==> config.mk <==
export PLATFORM = asap7
export DESIGN_NAME = num_to_str
export DESIGN_NICKNAME = d
export VERILOG_FILES = /design/src/rtl/num_to_str_pkg.sv /design/src/rtl/num_to_str_divmod10.sv /design/src/rtl/num_to_str.sv
export SDC_FILE = /design/constraint.sdc
export NUM_CORES = 1
export LEC_CHECK = 0
export BUFFER_PORTS_ARGS = -buffer_cell BUFx2_ASAP7_75t_R
export CAP_MARGIN = 10
export CELL_PAD_IN_SITES_DETAIL_PLACEMENT = 0
export CELL_PAD_IN_SITES_GLOBAL_PLACEMENT = 1
export CORE_AREA = 2.5 2.5 21.2 21.4
export CORNER = BC
export CTS_BUF_LIST = BUFx8_ASAP7_75t_R
export DETAILED_ROUTE_END_ITERATION = 8
export DIE_AREA = 0 0 23.7 23.9
export HOLD_SLACK_MARGIN = 8.0
export PLACE_DENSITY_LB_ADDON = 0.1
export SYNTH_ARGS = -nofsm -noshare
export SYNTH_HDL_FRONTEND = slang
export SYNTH_SLANG_ARGS = --single-unit
==> constraint.sdc <==
# times in ps, capacitances in fF
create_clock -name clk -period 1980 [get_ports clk]
set_clock_uncertainty 20 [all_clocks]
set_input_delay 396 -clock clk [delete_from_list [all_inputs] [get_ports clk]]
set_output_delay 396 -clock clk [all_outputs]
set_load 0.5 [all_outputs]
==> src/rtl/num_to_str_pkg.sv <==
// Shared constants and state encoding for the number/string converters.
package num_to_str_pkg;

    localparam logic [7:0]  ASCII_ZERO = 8'h30;
    localparam logic [7:0]  ASCII_NL   = 8'h0A;
    localparam int unsigned MAX_DIGITS = 10;

    typedef enum logic [1:0] {
        IDLE = 2'd0,
        CONV = 2'd1,
        EMIT = 2'd2,
        TERM = 2'd3
    } conv_state_t;

    function automatic logic [7:0] digit_to_ascii(input logic [3:0] digit);
        return ASCII_ZERO + {4'h0, digit};
    endfunction

endpackage

==> src/rtl/num_to_str_divmod10.sv <==
// Combinational divide and modulo by ten of a 32-bit unsigned value.
module divmod10 (
    input  logic [31:0] value,
    output logic [31:0] quot,
    output logic [3:0]  rem
);

    // Constant divisor lets synthesis build a dedicated reciprocal network.
    always_comb begin
        quot = value / 32'd10;
        rem  = 4'(value % 32'd10);
    end

endmodule

==> src/rtl/num_to_str.sv <==
// Converts a 32-bit unsigned number into its decimal ASCII string,
// most significant digit first, followed by a terminator character.
module num_to_str
    import num_to_str_pkg::*;
#(
    parameter logic [7:0] TERM_CHAR = ASCII_NL
) (
    input  logic        clk,
    input  logic        rst,
    input  logic [31:0] n_dtm,
    input  logic        n_vld,
    output logic        n_rdy,
    output logic [7:0]  s_dtm,
    output logic        s_vld,
    input  logic        s_rdy
);

    conv_state_t state;
    conv_state_t state_next;

    logic [31:0] work;
    logic [3:0]  count;
    logic [3:0]  stack [MAX_DIGITS];
    logic [31:0] quot;
    logic [3:0]  rem;
    logic [3:0]  top_idx;

    divmod10 u_divmod10 (
        .value (work),
        .quot  (quot),
        .rem   (rem)
    );

    // Digits are produced least significant first, so the top of the stack
    // holds the most significant digit once conversion finishes.
    assign top_idx = count - 4'd1;

    // State register.
    always_ff @(posedge clk or posedge rst) begin
        if (rst) begin
            state <= IDLE;
        end else begin
            state <= state_next;
        end
    end

    // Next-state decision.
    always_comb begin
        state_next = state;
        unique case (state)
            IDLE: if (n_vld)                state_next = CONV;
            CONV: if (quot == '0)           state_next = EMIT;
            EMIT: if (s_rdy && count == 4'd1) state_next = TERM;
            TERM: if (s_rdy)                state_next = IDLE;
            default:                        state_next = IDLE;
        endcase
    end

    // Work register, digit count and digit stack.
    always_ff @(posedge clk or posedge rst) begin
        if (rst) begin
            work  <= '0;
            count <= '0;
            for (int unsigned i = 0; i < MAX_DIGITS; i++) begin
                stack[i] <= '0;
            end
        end else begin
            unique case (state)
                IDLE: begin
                    if (n_vld) begin
                        work  <= n_dtm;
                        count <= '0;
                    end
                end
                CONV: begin
                    stack[count] <= rem;
                    work         <= quot;
                    count        <= count + 4'd1;
                end
                EMIT: begin
                    if (s_rdy) begin
                        count <= count - 4'd1;
                    end
                end
                default: ;
            endcase
        end
    end

    // Handshake and character outputs decoded from the current state.
    always_comb begin
        n_rdy = 1'b0;
        s_vld = 1'b0;
        s_dtm = 8'h00;
        unique case (state)
            IDLE: n_rdy = 1'b1;
            CONV: ;
            EMIT: begin
                s_vld = 1'b1;
                s_dtm = digit_to_ascii(stack[top_idx]);
            end
            TERM: begin
                s_vld = 1'b1;
                s_dtm = TERM_CHAR;
            end
            default: ;
        endcase
    end

endmodule

==> results of run 1 <==
flip-flops by register name, indices dropped and copies added, names as in the netlist:
register  flops
count         4
stack        40
state         2
work         32
through the flow:
| stage | instances | hold WS (ps) |
|---|---|---|
| finish | 1396 | 28.50 |
| global route | 1396 | 29.21 |
| CTS | 1396 | 28.71 |
| detailed placement | 1380 | 28.18 |
| global placement | 1380 | 27.88 |
| floorplan | 1303 | 26.50 |
kinds of logic (layout without fill, tap and decap cells):
group                      Yosys count  in the layout  synth area share, %
xor gates and xnor gates            12             12                1.249
other                                2             80              0.05676
adders and majority gates            3              3               0.2554
DFF                                 78             78                19.19
and+or+nand+nor                    491            491                30.44
buffers and inverters              166            121                7.417
AOI/OAI and AO/OA                  473            473                41.39
final cells by class:
type                    count  area [um^2]
clock buffers               9        1.575
clock inverters             7       0.5978
fillers                  1824        188.8
inverters                  60        2.683
multi-input cells         979        113.0
flip-flops and latches     78        29.57
well taps                 138        4.024
tie cells                  80        3.499
repair buffers             45        3.310
worst min-delay path: stages (launching register included):
cell and delay (ps):
DFFASRHQNx1 42, NAND2x1 7, OA21x2 12
cell usage after synthesis (4+ instances only):
| master | count | area [um^2] |
|---|---|---|
| OA31x2 | 47 | 10.28 |
| AO22x1 | 10 | 1.312 |
| OAI21x1 | 25 | 2.916 |
| XOR2x2 | 4 | 0.6415 |
| BUFx2 | 81 | 5.905 |
| AND3x1 | 79 | 6.911 |
| AND2x2 | 58 | 5.074 |
| OA22x2 | 25 | 3.645 |
| NAND2x2 | 4 | 0.5832 |
| BUFx6f | 10 | 1.458 |
| NOR3x1 | 10 | 1.604 |
| AO221x1 | 38 | 5.540 |
| AOI21x1 | 17 | 1.983 |
| NAND2x1 | 124 | 10.85 |
| AO21x1 | 82 | 7.173 |
| AOI22x1 | 8 | 1.166 |
| OA211x2 | 45 | 5.249 |
| DFFASRHQNx1 | 78 | 29.57 |
| INVx1 | 57 | 2.493 |
| AND2x4 | 5 | 0.7290 |
| BUFx3 | 12 | 1.050 |
| AND4x1 | 29 | 2.960 |
| AO32x1 | 27 | 3.149 |
| AO31x2 | 9 | 2.100 |
| AO211x2 | 6 | 1.400 |
| OA21x2 | 84 | 8.573 |
| XNOR2x2 | 8 | 1.283 |
| AOI211x1 | 18 | 3.149 |
| AND5x1 | 12 | 1.400 |
| NOR2x1 | 38 | 3.324 |
| AOI221x1 | 20 | 4.082 |
| OR4x1 | 33 | 3.368 |
| OR5x1 | 9 | 1.050 |
| OR2x2 | 10 | 0.8748 |
| OR3x1 | 65 | 5.686 |
per-layer routing:
layer	GRT usage [%]	wire [um]	vias to the layer above
M4	1.664	330	53
M6	0	0	0
M2	19.45	1566	7269
M3	15.59	1884	729
M5	1.111	59	0
M1	-	-	4691
M7	0	0	-
final timing paths:
path                                 from   endpoint  slack [ps]
worst max-delay path             work[30]  stack[11]         807
worst min-delay path            stack[24]  stack[24]          28
min in group asynchronous             rst   work[14]         345
worst max register to register   work[30]  stack[11]         807
worst min register to register  stack[24]  stack[24]          28
max in group asynchronous             rst  stack[18]        1498
==> summary.md, run 1 <==
| Metric | Value |
|---|---|
| Antenna viol nets, final | 0 |
| DIE AREA | approximately 570 um^2 |
| Actual slew at the worst max-slew pin | around 190 ps |
| First-pass GRT wire length | 5900 um |
| # port buffers | 43 |
| Most frequent cells in the layout | NAND2x1, OA21x2, AO21x1 |
| Placer Congestion | just under 0.6 |
| CTS tree | done |
| Worst path slowest cell | DFFASRHQNx1 |
| Die H | 23.90 um |
| Largest net degree at the start of global routing | 64 |
| Initial core utilization | between 40% and 50% |
| CP peak stage delay | slightly above 80 ps |
| Die X | between 20 and 25 um |
| CP Capture Type | flop |
| Crit-path leading delay family | compound AO/OA/AOI/OAI gates |
| Core Area | between 300 and 400 um^2 |
| Clock-pin slew on the worst setup and hold paths | about 14 ps |
| Gr ovfl total | 0 |
| Max Clock Freq | between 0.8 and 0.9 GHz |
| Critical path depth in cells | 31 |
| Critical Path Fanout Max | 15 |
| Post-Syn Instances | 1,225 |
| Starting DRT DRC Count | roughly 420 |
| Critical path data arrival time | approximately 1200 ps |
| DR pass1 iterations | 4 |
| Resized Gates After CTS | 0 |
| RSZ-0062 raised after global routing | false |
| Layout area overhead | 2.705% |
| Utilization after layout | a little under half |
| Avg Cell Area, Syn | between 0.1 and 0.15 um^2 |
| Final hold vios | 0 |
| Period utilisation layout | 59.27% |
| Post-DP HPWL | between 2000 and 3000 um |
| Post-route minimum period | between 1000 and 1500 ps |
| Bufs and invs on worst path | 1 |
| Vias per inst | 9.128 |
| CTS HTree Levels | 3 |
| Antenna cells | 0 |
| Later-pin clock latency in the skew report | between 40 and 50 ps |
| Worst hold path type | flop to flop |
| Cts hold-fix bufs | 0 |
| Max cap viols | 0 |
| Data required, critical path | 1989 ps |
| Wire length per cell | 2.751 um |
| Post-synthesis cell type count | 51 |
| Final setup TNS | 0 ps |
| Top_reg_cell synth | DFFASRHQNx1 |
| Post-synthesis sequential area ratio | between 10% and 20% |
| Kind of critical path | flop to flop |
| Status | complete, no violations |
| I/O pin count | 46 |
| Vias in the first global route | around 11k |
| Rows | just under 70 |
| Pre-CTS worst setup slack | around 830 ps |
| Worst slew margin | 41.51% |
| TritonCTS Buffers | 9 |
| Depth of the worst hold-timing path | 2 |
| Root Driver | BUFx8 |
| Nets | around 1.3k |
| Pins over their slew limit | 0 |
| Register bit total from synthesis | 78 |
| Most common cell after layout, fill and taps aside | NAND2x1 |
| Synth Cell Area | between 150 and 200 um^2 |
| Area after DPL | around 160 um^2 |
| Total length of routed wires | 3841 um |
| DRC Markers | 0 |
| R2R cell count | 31 |
| Setup bufs post-CTS | 0 |
| Final setup vio count | 0 |
| Fin worst setup slack | 806.5 ps |
| Finished Cell Area | 158.3 um^2 |
| CP Launch Type | flop |
| Total GRT Usage | roughly 7.8% |
| Layout cell share with drive strength beyond 1 | a little under a third |
| Via count | 12.74k |
| Yosys warnings | 1 |
| Clock sinks | 78 |
| Post-synth ARST share | 100.0% |
| Clk buf depth | 2 |
Power of run 1 is not shown: default switching activity piles up to over one toggle a cycle in this logic, so the estimate is an artifact.
==> inputs of run 2 (changes only) <==
clock period = 1130 ps   (was 1980 ps; I/O delays follow)
==> summary.md, run 2 (synthesis gave the netlist of run 1 again) <==
| Metric | Value |
|---|---|
| Post-route minimum period | 1094 ps (-79.23 ps) |
| Gr ovfl total | 0 (unchanged) |
| Most common cell after layout, fill and taps aside | NAND2x1 |
| Biggest regs | stack: 40 flops, work: 32 flops, count: 4 flops |
| Utilization after layout | 46.13% (+0.53 points) |
| Most flops, register | stack |
| Wire length per cell | 2.752 um (about the same) |
| RSZ-0062 raised after global routing | false |
| Max cap viols | 0 (unchanged) |
| Initial core utilization | 44.40% (unchanged) |
| Worst path slowest cell | DFFASRHQNx1 |
| DRC Markers | 0 (unchanged) |
| Worst hold path type | flop to flop |
| TritonCTS Buffers | 9 (unchanged) |
| Worst r2r dst | stack[11] |
| CP peak stage delay | 66 ps (-15 ps) |
| Setup bufs post-CTS | 0 (unchanged) |
| I/O pin count | 46 (unchanged) |
| Hold Path Origin | stack[24] |
| Resized Gates After CTS | 0 (unchanged) |
| Starting DRT DRC Count | 394 (-7.1%) |
| CTS HTree Levels | 3 (unchanged) |
| First-pass GRT wire length | 5887 um (-0.22%) |
| Bufs and invs on worst path | 3 (+2) |
| Total length of routed wires | 3881 um (+1.0%) |
| Vias in the first global route | 10.67k (-1.7%) |
| Antenna viol nets, final | 0 (unchanged) |
| CP Launch Type | flop |
| Crit-path leading delay family | compound AO/OA/AOI/OAI gates |
| Critical path data arrival time | 1104 ps (-78 ps) |
| Core Area | 347.1 um^2 (unchanged) |
| DR pass1 iterations | 4 (unchanged) |
| DIE AREA | 566.4 um^2 (unchanged) |
| Later-pin clock latency in the skew report | 43 ps (about the same) |
| R2R cell count | 33 (+6.5%) |
| Root Driver | BUFx8 |
| Status | complete, no violations |
| Final setup vio count | 0 (unchanged) |
| Worst slew margin | 41.62% (+0.11 points) |
| R2R Setup Slk | 36 ps (-771 ps) |
| Largest net degree at the start of global routing | 63 (-1.6%) |
| Placer Congestion | 0.5873 (-1.0%) |
| Die X | 23.70 um (unchanged) |
| Actual slew at the worst max-slew pin | 186.8 ps (-0.3669 ps) |
| Final hold vios | 0 (unchanged) |
| Hold endpoint | stack[24] |
| Depth of the worst hold-timing path | 2 (unchanged) |
| # port buffers | 43 (unchanged) |
| Layout cell share with drive strength beyond 1 | 32.31% (+0.75 points) |
| Clock sinks | 78 (unchanged) |
| Post-DP HPWL | 2798 um (+1.5%) |
| Period utilisation layout | 96.83% (+38 points) |
| Critical Path Fanout Max | 13 (-2) |
| CP dominant cell by count | AOI221x1 |
| Via count | 12.93k (+1.5%) |
| Clock-pin slew on the worst setup and hold paths | 14 ps (about the same) |
| Vias per inst | 9.170 (+0.46%) |
| Critical path depth in cells | 33 (+6.5%) |
| Most frequent cells in the layout | NAND2x1, OA21x2, AO21x1 |
| Cts hold-fix bufs | 0 (unchanged) |
| Pins over their slew limit | 0 (unchanged) |
| Crit Reg-Reg Startpoint | work[28] |
| Max Clock Freq | 0.9139 GHz (+7.2%) |
| Total GRT Usage | 7.852% (+0.0091 points) |
| Nets | 1,303 (+1.1%) |
| Kind of critical path | flop to flop |
| Number of flip-flops in the largest register | 40 (unchanged) |
| CTS tree | done |
| Layout area overhead | 3.888% |
| Final setup TNS | 0 ps (unchanged) |
| Rows | 69 (unchanged) |
| CP Capture Type | flop |
| Data required, critical path | 1140 ps (-849 ps) |
| Die H | 23.90 um (unchanged) |
| Antenna cells | 0 (unchanged) |
| Clk buf depth | 2 (unchanged) |
-- run 2: worst max path at each step --
stage	from	to	slack, ps
6_report	work[28]	stack[11]	36
5_1_grt	work[28]	stack[11]	6
4_1_cts	work[30]	stack[22]	22
3_5_place_dp	work[30]	stack[22]	25
3_3_place_gp	work[30]	stack[22]	37
2_1_floorplan	work[30]	stack[19]	160
-- run 2: layout make-up --
cell class                      count  area (um^2)
Fill cell                        1821        187.0
Multi-Input combinational cell    979        113.0
Sequential cell                    78        29.57
Timing Repair Buffer               59        4.534
Tap cell                          138        4.024
Tie cell                           80        3.499
Inverter                           60        2.683
Clock buffer                        9        1.575
Clock inverter                      7        1.196
-- run 2: routing by layer --
metal,part of all wire [%],track usage [%],vias up,wire length (um)
M5,1.9,1.387,0,74
M4,8.2,1.234,70,317
M6,0,0,0,0
M2,41,19.90,7349,1605
M3,49,15.38,791,1883
M7,0,0,-,0
M1,-,-,4719,-
-- run 2: worst reg2reg max path: cells and delay by family (launching register included) --
| kind | cells | stage delay (ps) |
|---|---|---|
| AOI/OAI and AO/OA | 16 | 465 |
| buffers and inverters | 3 | 81 |
| DFF | 1 | 66 |
| and+or+nand+nor | 14 | 450 |
-- run 2: metrics by stage --
| step | setup WS (ps) | hold WS, ps | std cells | instance area (um^2) |
|---|---|---|---|---|
| 2_1_floorplan | 160.3 | 26.50 | 1303 | 157.5 |
| 3_3_place_gp | 36.67 | 27.90 | 1388 | 156.8 |
| 3_5_place_dp | 25.45 | 27.67 | 1388 | 156.8 |
| 4_1_cts | 22.33 | 28.29 | 1404 | 159.6 |
| 5_1_grt | 5.616 | 29.78 | 1410 | 160.1 |
| 6_report | 35.77 | 28.09 | 1410 | 160.1 |
Power of run 2 is left out for the same reason.
